This run uses the ASAP7 PDK with modified .lib files. The gates' delay, capacitance and power values were changed, so the results differ from those of the original ASAP7. The other PDK files (.lef, .gds, wire RC) are unchanged.

--- config.mk ---
export PLATFORM = asap7
export DESIGN_NAME = bin_to_bcd
export DESIGN_NICKNAME = d
export VERILOG_FILES = /design/src/rtl/bin_to_bcd.sv
export SDC_FILE = /design/constraint.sdc
export NUM_CORES = 1
export LEC_CHECK = 0
export ABC_AREA = 1
export BC_NLDM_LIB_FILES = /design/modified/asap7sc7p5t_AO_RVT_FF_nldm_211120.lib /design/modified/asap7sc7p5t_INVBUF_RVT_FF_nldm_220122.lib /design/modified/asap7sc7p5t_OA_RVT_FF_nldm_211120.lib /design/modified/asap7sc7p5t_SIMPLE_RVT_FF_nldm_211120.lib /design/modified/asap7sc7p5t_SEQ_RVT_FF_nldm_220123.lib
export BUFFER_PORTS_ARGS = -buffer_cell BUFx2_ASAP7_75t_R
export CORE_MARGIN = 1
export CORE_UTILIZATION = 58
export CORNER = BC
export DETAILED_ROUTE_END_ITERATION = 10
export HOLD_SLACK_MARGIN = 15.0
export PLACE_DENSITY = 0.86
export REMOVE_ABC_BUFFERS = 1
export SETUP_SLACK_MARGIN = 30.0
export SYNTH_ARGS = -nofsm -noshare
export SYNTH_HDL_FRONTEND = slang
export SYNTH_SLANG_ARGS = --single-unit
--- constraint.sdc ---
# times in ps, capacitances in fF
create_clock -name clk -period 650 [get_ports clk]
set_input_delay 130 -clock clk [delete_from_list [all_inputs] [get_ports clk]]
set_output_delay 130 -clock clk [all_outputs]
set_load 3 [all_outputs]
--- src/rtl/bin_to_bcd.sv ---
// Binary to packed-BCD converter (double-dabble) with registered outputs.
// Define BIN2BCD_ITER_EN for the iterative one-step-per-cycle FSM build.
module bin_to_bcd #(
  parameter int BIN_W  = 8,
  parameter int DIGITS = 3
) (
  input  logic                  clk,
  input  logic                  rst_n,
  input  logic [BIN_W-1:0]      bin,
  input  logic                  in_valid,
  output logic                  in_ready,
  output logic [4*DIGITS-1:0]   bcd,
  output logic                  out_valid,
  output logic                  overflow
);

  // ceil(BIN_W/3) digits always hold 2**BIN_W-1, since 8**k < 10**k
  localparam int NAT_D = (BIN_W + 2) / 3;
  localparam int ALL_D = (NAT_D > DIGITS) ? NAT_D : DIGITS;
  localparam int ALL_W = 4 * ALL_D;
  localparam int BCD_W = 4 * DIGITS;

  function automatic logic [ALL_W-1:0] dd_step(input logic [ALL_W-1:0] dig, input logic b);
    logic [ALL_W-1:0] t;
    t = dig;
    for (int d = 0; d < ALL_D; d++) begin
      if (t[4*d +: 4] >= 4'd5) t[4*d +: 4] = t[4*d +: 4] + 4'd3;
    end
    return {t[ALL_W-2:0], b};
  endfunction

  logic [1:0] rst_sync_q, rst_sync_d;
  logic       rst_int_n;

  always_comb rst_sync_d = {rst_sync_q[0], 1'b1};

  always_ff @(posedge clk or negedge rst_n) begin
    if (!rst_n) rst_sync_q <= '0;
    else        rst_sync_q <= rst_sync_d;
  end

  assign rst_int_n = rst_sync_q[1];

  logic [BCD_W-1:0] bcd_q, bcd_d;
  logic             ovf_q, ovf_d;
  logic             out_valid_q, out_valid_d;

  assign bcd       = bcd_q;
  assign overflow  = ovf_q;
  assign out_valid = out_valid_q;

`ifdef BIN2BCD_ITER_EN
  typedef enum logic [1:0] {IDLE, SHIFT, DONE} state_t;
  localparam int CNT_W = $clog2(BIN_W + 1);

  state_t           state_q, state_d;
  logic [CNT_W-1:0] cnt_q, cnt_d;
  logic [BIN_W-1:0] shreg_q, shreg_d;
  logic [ALL_W-1:0] dig_q, dig_d;

  assign in_ready = (state_q == IDLE);

  always_comb begin
    state_d     = state_q;
    cnt_d       = cnt_q;
    shreg_d     = shreg_q;
    dig_d       = dig_q;
    bcd_d       = bcd_q;
    ovf_d       = ovf_q;
    out_valid_d = 1'b0;
    case (state_q)
      IDLE: begin
        if (in_valid) begin
          shreg_d = bin;
          dig_d   = '0;
          cnt_d   = CNT_W'(BIN_W - 1);
          state_d = SHIFT;
        end
      end
      SHIFT: begin
        dig_d   = dd_step(dig_q, shreg_q[BIN_W-1]);
        shreg_d = shreg_q << 1;
        if (cnt_q == '0) state_d = DONE;
        else             cnt_d   = cnt_q - 1'b1;
      end
      DONE: begin
        bcd_d       = dig_q[BCD_W-1:0];
        ovf_d       = |(dig_q >> BCD_W);
        out_valid_d = 1'b1;
        state_d     = IDLE;
      end
      default: state_d = IDLE;
    endcase
  end

  always_ff @(posedge clk or negedge rst_int_n) begin
    if (!rst_int_n) begin
      state_q     <= IDLE;
      cnt_q       <= '0;
      shreg_q     <= '0;
      dig_q       <= '0;
      bcd_q       <= '0;
      ovf_q       <= 1'b0;
      out_valid_q <= 1'b0;
    end else begin
      state_q     <= state_d;
      cnt_q       <= cnt_d;
      shreg_q     <= shreg_d;
      dig_q       <= dig_d;
      bcd_q       <= bcd_d;
      ovf_q       <= ovf_d;
      out_valid_q <= out_valid_d;
    end
  end
`else
  logic [ALL_W-1:0] dig;

  assign in_ready = 1'b1;

  always_comb begin
    dig = '0;
    for (int i = BIN_W - 1; i >= 0; i--) dig = dd_step(dig, bin[i]);
    bcd_d       = dig[BCD_W-1:0];
    ovf_d       = |(dig >> BCD_W);
    out_valid_d = in_valid;
  end

  always_ff @(posedge clk or negedge rst_int_n) begin
    if (!rst_int_n) begin
      bcd_q       <= '0;
      ovf_q       <= 1'b0;
      out_valid_q <= 1'b0;
    end else begin
      bcd_q       <= bcd_d;
      ovf_q       <= ovf_d;
      out_valid_q <= out_valid_d;
    end
  end
`endif

endmodule

--- asap7_excerpts/config.mk ---
# From asap7/config.mk (excerpt)
# A value set with ?= is a default, which the design's own settings replace.
export DONT_USE_CELLS          = *x1p*_ASAP7* *xp*_ASAP7*
export DONT_USE_CELLS          += SDF* ICG*
export PLACE_DENSITY ?= 0.60
export MIN_ROUTING_LAYER       ?= M2
export MIN_CLK_ROUTING_LAYER   ?= M4
export MAX_ROUTING_LAYER       ?= M7
--- asap7_excerpts/tech.lef ---
# From asap7/lef/asap7_tech_1x_201209.lef (excerpt)
LAYER M2
  TYPE ROUTING ;
  DIRECTION HORIZONTAL ;
  WIDTH 0.018 ;
  PITCH 0.045 0.036 ;
END M2
LAYER M3
  TYPE ROUTING ;
  DIRECTION VERTICAL ;
  PITCH 0.036 ;
  WIDTH 0.018 ;
END M3
LAYER M4
  TYPE ROUTING ;
  DIRECTION HORIZONTAL ;
  PITCH 0.048 ;
  WIDTH 0.024 ;
END M4
LAYER M5
  TYPE ROUTING ;
  DIRECTION VERTICAL ;
  PITCH 0.048 ;
  WIDTH 0.024 ;
END M5
LAYER M6
  TYPE ROUTING ;
  DIRECTION HORIZONTAL ;
  PITCH 0.064 ;
  WIDTH 0.032 ;
END M6
LAYER M7
  TYPE ROUTING ;
  DIRECTION VERTICAL ;
  PITCH 0.064 ;
  WIDTH 0.032 ;
  TYPE ROUTING ;
  DIRECTION VERTICAL ;
END M7
# From asap7/lef/asap7sc7p5t_28_R_1x_220121a.lef (excerpt)
SITE asap7sc7p5t
  CLASS CORE ;
  SIZE 0.054 BY 0.270 ;
END asap7sc7p5t
--- asap7_excerpts/setRC.tcl ---
# From asap7/setRC.tcl (excerpt)
# kohm/um and fF/um, for estimates until the routed wires are extracted.
set_layer_rc -layer M2 -resistance 4.62311E-02 -capacitance 1.84542E-01
set_layer_rc -layer M3 -resistance 3.63251E-02 -capacitance 1.53955E-01
set_layer_rc -layer M4 -resistance 2.03083E-02 -capacitance 1.89434E-01
set_layer_rc -layer M5 -resistance 1.93005E-02 -capacitance 1.71593E-01
set_layer_rc -layer M6 -resistance 1.18619E-02 -capacitance 1.76146E-01
set_layer_rc -layer M7 -resistance 1.25311E-02 -capacitance 1.47030E-01
set_wire_rc -signal -resistance 3.23151E-02 -capacitance 1.73323E-01
set_wire_rc -clock -resistance 5.13971E-02 -capacitance 1.44549E-01
--- asap7_excerpts/modified/cells.lib ---
/* Modified .lib (not the original ASAP7 values) */
/* An excerpt, not the whole library; the values are the modified ones that the flow read. Cells:
   for some kinds of gate, the type with the most total area after synthesis. Some cells of the
   worst setup path after synthesis are included. Delay tables are given for some arcs of that path,
   cut to the rows and columns near its slews and loads. Where several tables fit an arc's edges,
   the slowest sets its delay; tables that set no delay on this path are left out. Further tables
   are examples, with their first few index points only. All files have the units and conditions of
   the first. Other cells, attributes and tables are omitted. */
/* /design/modified/asap7sc7p5t_AO_RVT_FF_nldm_211120.lib (modified) */
library (asap7sc7p5t_AO_RVT_FF_nldm_211120) {
  delay_model : table_lookup;
  capacitive_load_unit (1,ff);
  leakage_power_unit : "1pW";
  time_unit : "1ps";
  voltage_unit : "1V";
  nom_voltage : 0.77;
  lu_table_template (delay_template_7x7_x1) {
    variable_1 : input_net_transition;
    variable_2 : total_output_net_capacitance;
  }
  cell (AOI21x1_ASAP7_75t_R) {
    area : 0.11664;
    leakage_power () {
      value : 201.174;
    }
    pin (Y) {
      direction : output;
      function : "(!A1 * !B) + (!A2 * !B)";
      timing () {
        related_pin : "A1";
        timing_sense : negative_unate;
        timing_type : combinational;
        cell_rise (delay_template_7x7_x1) {
          index_1 ("10, 20, 40");
          index_2 ("1.44, 2.88, 5.76");
          values ( \
            "13.3916, 18.481, 28.3661", \
            "15.8128, 21.4513, 31.4473", \
            "19.416, 26.0532, 37.3588" \
          );
        }
      }
    }
    pin (A1) {
      direction : input;
      capacitance : 1.32658;
      rise_capacitance : 1.30891;
      fall_capacitance : 1.32658;
    }
    pin (A2) {
      direction : input;
      capacitance : 1.16605;
      rise_capacitance : 1.16506;
      fall_capacitance : 1.16605;
    }
    pin (B) {
      direction : input;
      capacitance : 1.32853;
      rise_capacitance : 1.32853;
      fall_capacitance : 1.32587;
    }
  }
}
/* /design/modified/asap7sc7p5t_INVBUF_RVT_FF_nldm_220122.lib (modified) */
library (asap7sc7p5t_INVBUF_RVT_FF_nldm_211120) {
  lu_table_template (delay_template_7x7_x1) {
    variable_1 : input_net_transition;
    variable_2 : total_output_net_capacitance;
  }
  power_lut_template (power_template_7x7_x1) {
    variable_1 : input_transition_time;
    variable_2 : total_output_net_capacitance;
  }
  cell (BUFx2_ASAP7_75t_R) {
    area : 0.0729;
    leakage_power () {
      value : 208.749;
    }
    pin (Y) {
      direction : output;
      function : "A";
      timing () {
        related_pin : "A";
        timing_sense : positive_unate;
        timing_type : combinational;
        cell_rise (delay_template_7x7_x1) {
          index_1 ("5, 10, 20");
          index_2 ("1.44, 2.88, 5.76");
          values ( \
            "17.8379, 21.0527, 26.7532", \
            "19.9812, 23.1878, 28.8918", \
            "23.7797, 26.9663, 32.6558" \
          );
        }
      }
    }
    pin (A) {
      direction : input;
      capacitance : 0.577042;
      rise_capacitance : 0.577042;
      fall_capacitance : 0.576706;
    }
  }
  cell (INVx1_ASAP7_75t_R) {
    area : 0.04374;
    leakage_power () {
      value : 52.1859;
    }
    pin (Y) {
      direction : output;
      function : "!A";
      internal_power () {
        related_pin : "A";
        rise_power (power_template_7x7_x1) {
          index_1 ("5, 10, 20");
          index_2 ("0.72, 1.44, 2.88");
          values ( \
            "0.148308, 0.152744, 0.156383", \
            "0.142795, 0.145465, 0.148167", \
            "0.144721, 0.145764, 0.146634" \
          );
        }
      }
    }
    pin (A) {
      direction : input;
      capacitance : 0.622182;
      rise_capacitance : 0.622147;
      fall_capacitance : 0.622182;
    }
  }
  cell (INVx2_ASAP7_75t_R) {
    area : 0.05832;
    pin (Y) {
      direction : output;
      function : "!A";
      timing () {
        related_pin : "A";
        timing_sense : negative_unate;
        timing_type : combinational;
        cell_fall (delay_template_7x7_x1) {
          index_1 ("20, 40");
          index_2 ("1.44, 2.88, 5.76");
          values ( \
            "8.22257, 11.5194, 16.5567", \
            "10.3191, 14.7745, 21.5004" \
          );
        }
      }
    }
    pin (A) {
      direction : input;
      capacitance : 1.20161;
      rise_capacitance : 1.20074;
      fall_capacitance : 1.20161;
    }
  }
}
/* /design/modified/asap7sc7p5t_OA_RVT_FF_nldm_211120.lib (modified) */
library (asap7sc7p5t_OA_RVT_FF_nldm_211120) {
  lu_table_template (delay_template_7x7_x1) {
    variable_1 : input_net_transition;
    variable_2 : total_output_net_capacitance;
  }
  power_lut_template (power_template_7x7_x1) {
    variable_1 : input_transition_time;
    variable_2 : total_output_net_capacitance;
  }
  cell (OAI21x1_ASAP7_75t_R) {
    area : 0.11664;
    leakage_power () {
      value : 131.867;
    }
    pin (Y) {
      direction : output;
      function : "(!A1 * !A2) + (!B)";
      timing () {
        related_pin : "A2";
        timing_sense : negative_unate;
        timing_type : combinational;
        cell_fall (delay_template_7x7_x1) {
          index_1 ("5, 10, 20");
          index_2 ("1.44, 2.88, 5.76, 11.52");
          values ( \
            "9.37911, 12.9589, 20.0379, 34.1533", \
            "10.6061, 14.2049, 21.3149, 35.418", \
            "12.4897, 16.4403, 23.8117, 37.9235" \
          );
        }
      }
      timing () {
        related_pin : "B";
        timing_sense : negative_unate;
        timing_type : combinational;
        when : "(!A1 * A2)";
        cell_fall (delay_template_7x7_x1) {
          index_1 ("20, 40");
          index_2 ("1.44, 2.88");
          values ( \
            "14.4388, 18.7371", \
            "18.2117, 23.8092" \
          );
        }
      }
      internal_power () {
        related_pin : "B";
        when : "(!A1 * A2)";
        rise_power (power_template_7x7_x1) {
          index_1 ("5, 10");
          index_2 ("0.72, 1.44, 2.88");
          values ( \
            "0.493164, 0.5027, 0.515963", \
            "0.481739, 0.487494, 0.499652" \
          );
        }
      }
    }
    pin (A1) {
      direction : input;
      capacitance : 1.18964;
      rise_capacitance : 1.18964;
      fall_capacitance : 1.17592;
    }
    pin (A2) {
      direction : input;
      capacitance : 1.03576;
      rise_capacitance : 1.03451;
      fall_capacitance : 1.03576;
    }
    pin (B) {
      direction : input;
      capacitance : 1.32373;
      rise_capacitance : 1.32314;
      fall_capacitance : 1.32373;
    }
  }
}
/* /design/modified/asap7sc7p5t_SIMPLE_RVT_FF_nldm_211120.lib (modified) */
library (asap7sc7p5t_SIMPLE_RVT_FF_nldm_250407) {
  lu_table_template (delay_template_7x7) {
    variable_1 : input_net_transition;
    variable_2 : total_output_net_capacitance;
  }
  cell (AND2x2_ASAP7_75t_R) {
    area : 0.08748;
    cell_leakage_power : 265.03;
    leakage_power () {
      value : 265.03;
    }
    pin (Y) {
      direction : output;
      function : "(A * B)";
      timing () {
        related_pin : "A";
        timing_sense : positive_unate;
        timing_type : combinational;
        cell_rise (delay_template_7x7) {
          index_1 ("5, 10");
          index_2 ("1.44, 2.88");
          values ( \
            "20.5237, 24.038", \
            "21.8936, 25.4045" \
          );
        }
      }
    }
    pin (A) {
      direction : input;
      capacitance : 0.610769;
      rise_capacitance : 0.610769;
      fall_capacitance : 0.598575;
    }
    pin (B) {
      direction : input;
      capacitance : 0.623172;
      rise_capacitance : 0.62223;
      fall_capacitance : 0.623172;
    }
  }
  cell (NAND2x1_ASAP7_75t_R) {
    area : 0.08748;
    cell_leakage_power : 99.311;
    leakage_power () {
      value : 99.311;
    }
    pin (Y) {
      direction : output;
      function : "(!A) + (!B)";
      timing () {
        related_pin : "B";
        timing_sense : negative_unate;
        timing_type : combinational;
        cell_fall (delay_template_7x7) {
          index_1 ("40, 80, 160");
          index_2 ("1.44, 2.88");
          values ( \
            "17.5574, 24.8684", \
            "21.0342, 30.8401", \
            "24.2562, 37.1987" \
          );
        }
      }
    }
    pin (A) {
      direction : input;
      capacitance : 0.981872;
      rise_capacitance : 0.981872;
      fall_capacitance : 0.951232;
    }
    pin (B) {
      direction : input;
      capacitance : 0.9833;
      rise_capacitance : 0.981835;
      fall_capacitance : 0.9833;
    }
  }
  cell (NAND3x2_ASAP7_75t_R) {
    area : 0.2916;
    pin (Y) {
      direction : output;
      function : "(!A) + (!B) + (!C)";
      timing () {
        related_pin : "B";
        timing_sense : negative_unate;
        timing_type : combinational;
        cell_rise (delay_template_7x7) {
          index_1 ("20, 40, 80");
          index_2 ("2.88, 5.76");
          values ( \
            "23.5171, 29.3762", \
            "31.057, 38.3649", \
            "42.1442, 51.6909" \
          );
        }
      }
    }
    pin (A) {
      direction : input;
      capacitance : 2.6309;
      rise_capacitance : 2.62167;
      fall_capacitance : 2.6309;
    }
    pin (B) {
      direction : input;
      capacitance : 2.56706;
      rise_capacitance : 2.56706;
      fall_capacitance : 2.48536;
    }
    pin (C) {
      direction : input;
      capacitance : 2.38174;
      rise_capacitance : 2.38174;
      fall_capacitance : 2.29323;
    }
  }
  cell (NOR2x1_ASAP7_75t_R) {
    area : 0.08748;
    cell_leakage_power : 64.2221;
    leakage_power () {
      value : 64.2221;
    }
    pin (Y) {
      direction : output;
      function : "(!A * !B)";
      timing () {
        related_pin : "A";
        timing_sense : negative_unate;
        timing_type : combinational;
        cell_rise (delay_template_7x7) {
          index_1 ("5, 10");
          index_2 ("0.72, 1.44");
          values ( \
            "13.1797, 16.8492", \
            "15.5471, 19.3336" \
          );
        }
      }
    }
    pin (A) {
      direction : input;
      capacitance : 1.06765;
      rise_capacitance : 1.0317;
      fall_capacitance : 1.06765;
    }
    pin (B) {
      direction : input;
      capacitance : 1.08211;
      rise_capacitance : 1.08211;
      fall_capacitance : 1.08019;
    }
  }
  cell (OR3x1_ASAP7_75t_R) {
    area : 0.08748;
    cell_leakage_power : 208.227;
    leakage_power () {
      value : 208.227;
    }
    pin (Y) {
      direction : output;
      function : "(A) + (B) + (C)";
      timing () {
        related_pin : "A";
        timing_sense : positive_unate;
        timing_type : combinational;
        cell_rise (delay_template_7x7) {
          index_1 ("5, 10, 20");
          index_2 ("0.72, 1.44, 2.88");
          values ( \
            "12.5818, 15.2033, 20.1169", \
            "14.3542, 16.979, 21.9021", \
            "16.7751, 19.4378, 24.4282" \
          );
        }
      }
    }
    pin (A) {
      direction : input;
      capacitance : 0.601399;
      rise_capacitance : 0.601399;
      fall_capacitance : 0.60027;
    }
    pin (B) {
      direction : input;
      capacitance : 0.564132;
      rise_capacitance : 0.553343;
      fall_capacitance : 0.564132;
    }
    pin (C) {
      direction : input;
      capacitance : 0.594567;
      rise_capacitance : 0.58251;
      fall_capacitance : 0.594567;
    }
  }
  cell (TIEHIx1_ASAP7_75t_R) {
    area : 0.04374;
    cell_leakage_power : 1.21078;
    leakage_power () {
      value : 1.21078;
    }
    pin (H) {
      direction : output;
      function : "1";
    }
  }
  cell (XOR2x2_ASAP7_75t_R) {
    area : 0.16038;
    cell_leakage_power : 329.635;
    leakage_power () {
      value : 329.635;
    }
    pin (Y) {
      direction : output;
      function : "(A * !B) + (!A * B)";
      timing () {
        related_pin : "A";
        timing_sense : non_unate;
        timing_type : combinational;
        cell_rise (delay_template_7x7) {
          index_1 ("20, 40, 80");
          index_2 ("1.44, 2.88, 5.76");
          values ( \
            "35.5456, 38.9424, 44.7132", \
            "40.4913, 43.8613, 49.6173", \
            "47.7456, 51.1248, 56.8815" \
          );
        }
      }
    }
    pin (A) {
      direction : input;
      capacitance : 1.13524;
      rise_capacitance : 1.04734;
      fall_capacitance : 1.13524;
    }
    pin (B) {
      direction : input;
      capacitance : 1.23318;
      rise_capacitance : 1.23318;
      fall_capacitance : 1.22573;
    }
  }
}
/* /design/modified/asap7sc7p5t_SEQ_RVT_FF_nldm_220123.lib (modified) */
library (asap7sc7p5t_SEQ_RVT_FF_nldm_220123) {
  lu_table_template (delay_template_7x7) {
    variable_1 : input_net_transition;
    variable_2 : total_output_net_capacitance;
  }
  power_lut_template (passive_power_template_7x1) {
    variable_1 : input_transition_time;
  }
  cell (DFFASRHQNx1_ASAP7_75t_R) {
    area : 0.37908;
    leakage_power () {
      value : 341.301;
    }
    pin (QN) {
      direction : output;
      function : "IQN";
      timing () {
        related_pin : "CLK";
        timing_sense : non_unate;
        timing_type : rising_edge;
        cell_rise (delay_template_7x7) {
          index_1 ("5, 10, 20");
          index_2 ("0.72, 1.44");
          values ( \
            "53.1992, 58.2852", \
            "55.381, 60.4814", \
            "59.2802, 64.3812" \
          );
        }
      }
    }
    pin (CLK) {
      direction : input;
      capacitance : 0.553467;
      rise_capacitance : 0.553467;
      fall_capacitance : 0.553254;
      internal_power () {
        when : "(!D * !RESETN * !SETN * !QN)";
        rise_power (passive_power_template_7x1) {
          index_1 ("5, 10");
          values ( \
            "0.250875, 0.247245" \
          );
        }
      }
    }
    pin (D) {
      direction : input;
      capacitance : 0.685772;
      rise_capacitance : 0.685772;
      fall_capacitance : 0.682562;
    }
    pin (RESETN) {
      direction : input;
      capacitance : 0.8832;
      rise_capacitance : 0.8832;
      fall_capacitance : 0.880333;
    }
    pin (SETN) {
      direction : input;
      capacitance : 1.28091;
      rise_capacitance : 1.27832;
      fall_capacitance : 1.28091;
    }
    ff (IQN,IQNN) {
      clear : "!SETN";
      clocked_on : "CLK";
      next_state : "!D";
      preset : "!RESETN";
    }
  }
}
# results with the modified .lib
### Yosys cells after proc, flatten, opt, wreduce, memory -nomap -nowiden

Cells that the tools add are included.

| operators by class | value |
|---|---|
| $add $sub $neg | 7 |
| multipliers | 0 |
| divide/modulo/power cells | 0 |
| magnitude comparators | 7 |
| eq/ne operators | 0 |
| shifts and indexed selects | 0 |
| multiplexer cells | 7 |
| bitwise gates (word level) | 0 |
| reduce and logical (&&, ||, !) cells | 0 |

Operators by type and width:

| kind | number |
|---|---|
| $mux W4 | 7 |
| $add A4 B2 Y4 const B | 5 |
| $ge A4 B3 Y1 const B | 5 |
| $add A3 B2 Y4 const B | 2 |
| $ge A3 B3 Y1 const B | 2 |

| storage, ports and cells | value |
|---|---|
| flip-flop bits (word level) | 13 |
| bits in latches | 0 |
| memory bits (writable) | 0 |
| bits in read-only memories | 0 |
| input bits | 11 |
| word-level logic and storage cells | 24 |
| memories | 0 |

### Depth between registers and ports, before layout

| depth | value |
|---|---|
| depth in word-level cells | 10 |
| mapped depth | 17 |
| mapped depth without buffers | 17 |

### Worst setup path before layout

Ideal clock, no wire load.

| path | value |
|---|---|
| path kind | input port to flip-flop |
| start point | in bin[6] |
| end point | reg bcd_q[1], in the netlist bcd[1] |
| setup time | 21.4 ps |
| data arrival time | 462.6 ps |
| slack | 166.0 ps |
| stages on the path | 15 |
| cell sequence | INVx1 -> AO21x2 -> INVx2 -> AOI21x1 -> NAND2x1 -> NAND2x2 -> OAI21x1 -> INVx1 -> OAI21x1 -> NAND3x2 -> AOI21x1 -> XOR2x2 -> NAND2x2 -> AOI21x1 -> XOR2x2 |

| on the way | value |
|---|---|
| word-level cells in the longest chain between the ends | 10 |
| elaborated cells on any way between the ends | 14 |
| classes of those cells | add/sub (4); order compare (5); mux (5) |

RTL lines:

| item | RTL line | source |
|---|---|---|
| from (decl) | 9 | `input logic [BIN_W-1:0] bin,` |
| $add A3 B2 Y4 or $ge A3 B3 Y1 (tied branches) | 27 | `if (t[4*d +: 4] >= 4'd5) t[4*d +: 4] = t[4*d +: 4] + 4'd3;` |
| $mux W4 (*) | 27 |  |
| $add A4 B2 Y4 or $ge A4 B3 Y1 (tied branches) | 27 |  |
| $mux W4 (*) | 27 |  |
| $ge A4 B3 Y1 or $add A4 B2 Y4 (tied branches) | 27 |  |
| $mux W4 (*) | 27 |  |
| $add A4 B2 Y4 or $ge A4 B3 Y1 (tied branches) | 27 |  |
| $mux W4 (*) | 27 |  |
| $ge A4 B3 Y1 (*) | 27 |  |
| $mux W4 (*) | 27 |  |
| net bcd_d[1] | 44 | `logic [BCD_W-1:0] bcd_q, bcd_d;` |
| to (signal assigned) | 130 | `bcd_q <= '0;` |
| to (signal assigned) | 134 | `bcd_q <= bcd_d;` |
| to (decl) | 44 |  |

Mark *: on every way through the listed nets, which the timed path passes. The rest lies on a longest branch.

### Final worst setup path

| path | value |
|---|---|
| start point | in bin[5] |
| end point | reg bcd_q[1], in the netlist bcd[1] |

| on the way | value |
|---|---|
| word-level cells in the longest chain between the ends | 10 |
| elaborated cells on any way between the ends | 14 |
| classes of those cells | add/sub (4); order compare (5); mux (5) |

RTL lines:

| item | RTL line |
|---|---|
| $add A3 B2 Y4 or $ge A3 B3 Y1 (tied branches) | 27 |
| $mux W4 (*) | 27 |
| $add A4 B2 Y4 or $ge A4 B3 Y1 (tied branches) | 27 |
| $mux W4 (*) | 27 |
| $add A4 B2 Y4 or $ge A4 B3 Y1 (tied branches) | 27 |
| $mux W4 (*) | 27 |
| $ge A4 B3 Y1 or $add A4 B2 Y4 (tied branches) | 27 |
| $mux W4 (*) | 27 |
| $ge A4 B3 Y1 (*) | 27 |
| $mux W4 (*) | 27 |
| net bcd_d[1] | 44 |

Marked as above.

### Cells and area after synthesis, for the excerpt's cell types

Cells by type:

| library cell | number | area (µm²) |
|---|---|---|
| DFFASRHQNx1 | 13 | 4.928 |
| OAI21x1 | 12 | 1.400 |
| INVx1 | 31 | 1.356 |
| NAND2x1 | 15 | 1.312 |
| AOI21x1 | 7 | 0.816 |
| XOR2x2 | 4 | 0.642 |
| BUFx2 | 4 | 0.292 |
| INVx2 | 5 | 0.292 |
| NAND3x2 | 1 | 0.292 |
| NOR2x1 | 3 | 0.262 |
| AND2x2 | 2 | 0.175 |
| OR3x1 | 2 | 0.175 |
| TIEHIx1 | 1 | 0.044 |
| types not in the excerpt (12) | 22 | 2.537 |
| total | 122 | 14.522 |

### Worst setup path after synthesis, arc by arc

Ideal clock, no wire load.

| launch | value |
|---|---|
| path kind | input port to flip-flop |
| input arrival | 130.0 ps |

Arc by arc:

| library cell | timing arc | edge in and out | slew at the input (ps) | fanout | load capacitance (fF) | cell delay (ps) |
|---|---|---|---|---|---|---|
| INVx1 | A to Y | fall to rise | 0.0 | 3 | 2.37 | 9.3 |
| AO21x2 | B to Y | rise to rise | 17.6 | 4 | 4.20 | 25.9 |
| INVx2 | A to Y | rise to fall | 21.9 | 2 | 1.92 | 9.6 |
| AOI21x1 | A1 to Y | fall to rise | 11.4 | 4 | 4.09 | 23.1 |
| NAND2x1 | B to Y | rise to fall | 41.5 | 1 | 1.85 | 19.8 |
| NAND2x2 | A to Y | fall to rise | 26.3 | 4 | 3.77 | 25.1 |
| OAI21x1 | B to Y | rise to fall | 29.2 | 2 | 1.92 | 17.8 |
| INVx1 | A to Y | fall to rise | 22.0 | 2 | 1.64 | 14.7 |
| OAI21x1 | A2 to Y | rise to fall | 18.1 | 2 | 3.11 | 16.6 |
| NAND3x2 | B to Y | fall to rise | 27.9 | 3 | 2.91 | 26.6 |
| AOI21x1 | A2 to Y | rise to fall | 28.7 | 5 | 5.07 | 25.7 |
| XOR2x2 | A to Y | fall to rise | 38.7 | 4 | 4.85 | 47.5 |
| NAND2x2 | B to Y | rise to fall | 25.0 | 2 | 2.15 | 13.4 |
| AOI21x1 | A2 to Y | fall to rise | 17.3 | 3 | 2.65 | 20.6 |
| XOR2x2 | A to Y | rise to rise | 32.8 | 1 | 0.69 | 36.9 |

| at the end point | value |
|---|---|
| data arrival time | 462.6 ps |
| data required time | 628.6 ps |
| slack | 166.0 ps |

# results with the modified .lib
==> flow_summary.ini <==
[power_and_ir_drop]
pwr-share-comb = 0.553
p_seq_frac = 0.281
power.switching_mw = 0.0441
leakage_nw = 15.7
vdd_drop_max_uv = 2630
clock_power_share = 0.166
p_int_mw = 0.0523
p_per_area_nw_per_um2 = 5450
switching_share = 0.457

[layout]
seqCellArea_um2 = 4.93
diodes = 0
nets = 170
layout_common_cells = 31 x INVx1, 25 x BUFx2, 15 x NAND2x1, 15 x TIEHIx1, 13 x DFFASRHQNx1
num-fill-cells = 157
final_common_cell = INVx1
layoutNonFillerInstCount = 194
final_util = 0.734
multi_input_area_um2 = 7.48
drive_gt1_frac = 0.297
area_growth_pct = 22.0

[clocking]
postCtsHoldBufs = 0
clock_sinks = 13
clk_pin_slew_worst_paths_ps = 23
cts_buffers = 3
tritoncts = built
h-tree-depth = 1
postCtsSetupBuffers = 0
clk_path_buf_depth = 2
clk_latency_ps = 43
cts.root.buffer_cell = BUFx2
cts_resized = 0

[worst_setup_path]
required_ps = 676
endpoint = bcd[1]
arrival_ps = 514
critPathKind = in -> reg
crit_path_end_kind = flop
worstReg2RegStart = rst_sync_q[0]
crit_fanout = 5
startpoint_type = input pin
worstSetupStartpoint = bin[5]
timing.rr.end = rst_sync_q[1]
rrSetupSlack_ps = 565
r2r_cells = 1

[yosys]
synthCells = 122
yosysSeqAreaShare = 0.339
synth.area.top_cells = DFFASRHQNx1 34%, OAI21x1 9.6%, INVx1 9.3%
syn_area_um2 = 14.5
synth_top_area_cell = DFFASRHQNx1
synth_warnings = 1
post_synth_num_cell_types = 25
synth.ff_latch_count = 13
synth.top_cell.area_share = 0.339
syn_area_per_cell_um2 = 0.119

[timing]
period_share = 0.750
tns_ps = 0
finalHoldViolations = 0
maxSlewViolCount = 0
skew_ps = 2.03
fmax_mhz = 2050
setup_viol = 0
fin_crit_ps = 488
setup_ws_ps = 162
worstMarginPinSlew_ps = 79.7
slew_headroom = 0.751
rsz0062_at_grt = false

[route]
wl_per_cell_um = 1.03
dr_total_vias = 950
ant_nets = 0
viasPerCell = 4.90
drt_wl_total_um = 199
firstDrtPassIters = 2
dr.first_iter.drc_count = 2
drc = 0

[global_route]
grt_pass1_vias = 956
grt_start_max_net_pins = 12
grt-ovfl-total = 0
grt_usage = 0.0557
grt_pass1_wl_um = 357

[outcome]
status = finished, final reports clean

[place]
port_buffers = 21
place_congestion = 0.482
detailed_place_hpwl_um = 187
dp_slack_ps = 115
placed_cells = 190

[floorplanning]
num_rows = 18
die_x_um = 7.00
die_area_um2 = 49.0
pin_count = 26
start_util = 0.601
coreArea_um2 = 24.1
die_h_um = 7.00

[min_path]
whs_path_depth = 1
hp-class = reg -> reg

[job]
maxCapViolations = 0
[worst max-delay path, stage by stage]
cell and delay, ps:
BUFx2 24, INVx2 14, AO21x2 30, INVx2 10, AOI21x1 25, NAND2x1 21, NAND2x2 27, OAI21x1 19
INVx1 15, OAI21x1 17, NAND3x2 28, AOI21x1 27, XOR2x2 49, NAND2x2 14, AOI21x1 22, XOR2x2 38
[through the flow]
step | hold WS (ps) | total power, mW | area (um^2)
6_report | 45.0 | 0.0965 | 17.7
5_1_grt | 45.9 | 0.101 | 17.7
4_1_cts | 45.1 | 0.0972 | 17.7
3_5_place_dp | 45.0 | 0.0814 | 17.4
3_3_place_gp | 44.7 | 0.0804 | 17.4
2_1_floorplan | 43.9 | 0.0707 | 14.8
[layout make-up]
| type | count | share of cell area |
|---|---|---|
| Inverter | 36 | 0.0930 |
| Multi-Input combinational cell | 66 | 0.422 |
| Tie cell | 18 | 0.0444 |
| Clock buffer | 4 | 0.0165 |
| Tap cell | 36 | 0.0593 |
| Sequential cell | 13 | 0.278 |
| Timing Repair Buffer | 21 | 0.0864 |
[layer usage]
metal | wire (um) | vias to the layer above | GRT usage
M7 | 0 | - | 0
M6 | 0 | 0 | 0
M5 | 16 | 0 | 0.0422
M4 | 12 | 14 | 0.0110
M3 | 107 | 37 | 0.123
M2 | 62 | 484 | 0.0958
M1 | - | 415 | -
[Yosys cell counts, drive strengths merged]
| master | n |
|---|---|
| NOR2 | 3 |
| OA211 | 1 |
| BUF | 5 |
| TIEHI | 1 |
| XOR2 | 4 |
| INV | 36 |
| AND2 | 2 |
| OR3 | 2 |
| AOI211 | 1 |
| OAI21 | 12 |
| OA21 | 2 |
| NAND2 | 18 |
| OR4 | 1 |
| TIELO | 1 |
| DFFASRHQN | 13 |
| XNOR2 | 1 |
| OR2 | 1 |
| AOI21 | 7 |
| AO21 | 7 |
| NAND3 | 4 |
[how the worst min path moves through the flow]
stage | endpoint | start | slack, ps
global placement | rst_sync_q[1] | rst_sync_q[0] | 45
CTS | rst_sync_q[1] | rst_sync_q[0] | 45
floorplan | rst_sync_q[1] | rst_sync_q[0] | 44
global route | rst_sync_q[1] | rst_sync_q[0] | 46
detailed placement | rst_sync_q[1] | rst_sync_q[0] | 45
finish | rst_sync_q[1] | rst_sync_q[0] | 45
[state kept, by name (all words and copies together) (netlist names)]
signal / flops
out_valid: 1
bcd: 10
rst_sync_q: 2
[power by group through the flow]
| stage | combinational [mW] | sequential [mW] | clock (mW) |
|---|---|---|---|
| 5_1_grt | 0.0560 | 0.0273 | 0.0173 |
| 2_1_floorplan | 0.0430 | 0.0276 | 0 |
| 4_1_cts | 0.0537 | 0.0271 | 0.0163 |
| 6_report | 0.0533 | 0.0271 | 0.0161 |
| 3_3_place_gp | 0.0527 | 0.0277 | 0 |
| 3_5_place_dp | 0.0537 | 0.0278 | 0 |
[cells by family after synthesis]
logic type / synth area share
XOR/XNOR: 0.0552
AND/OR/NAND/NOR: 0.229
other: 0.00602
flip-flops: 0.339
AO/OA/AOI/OAI: 0.231
buffers and inverters: 0.140
Note: power is estimated with default switching activity, not from simulation.
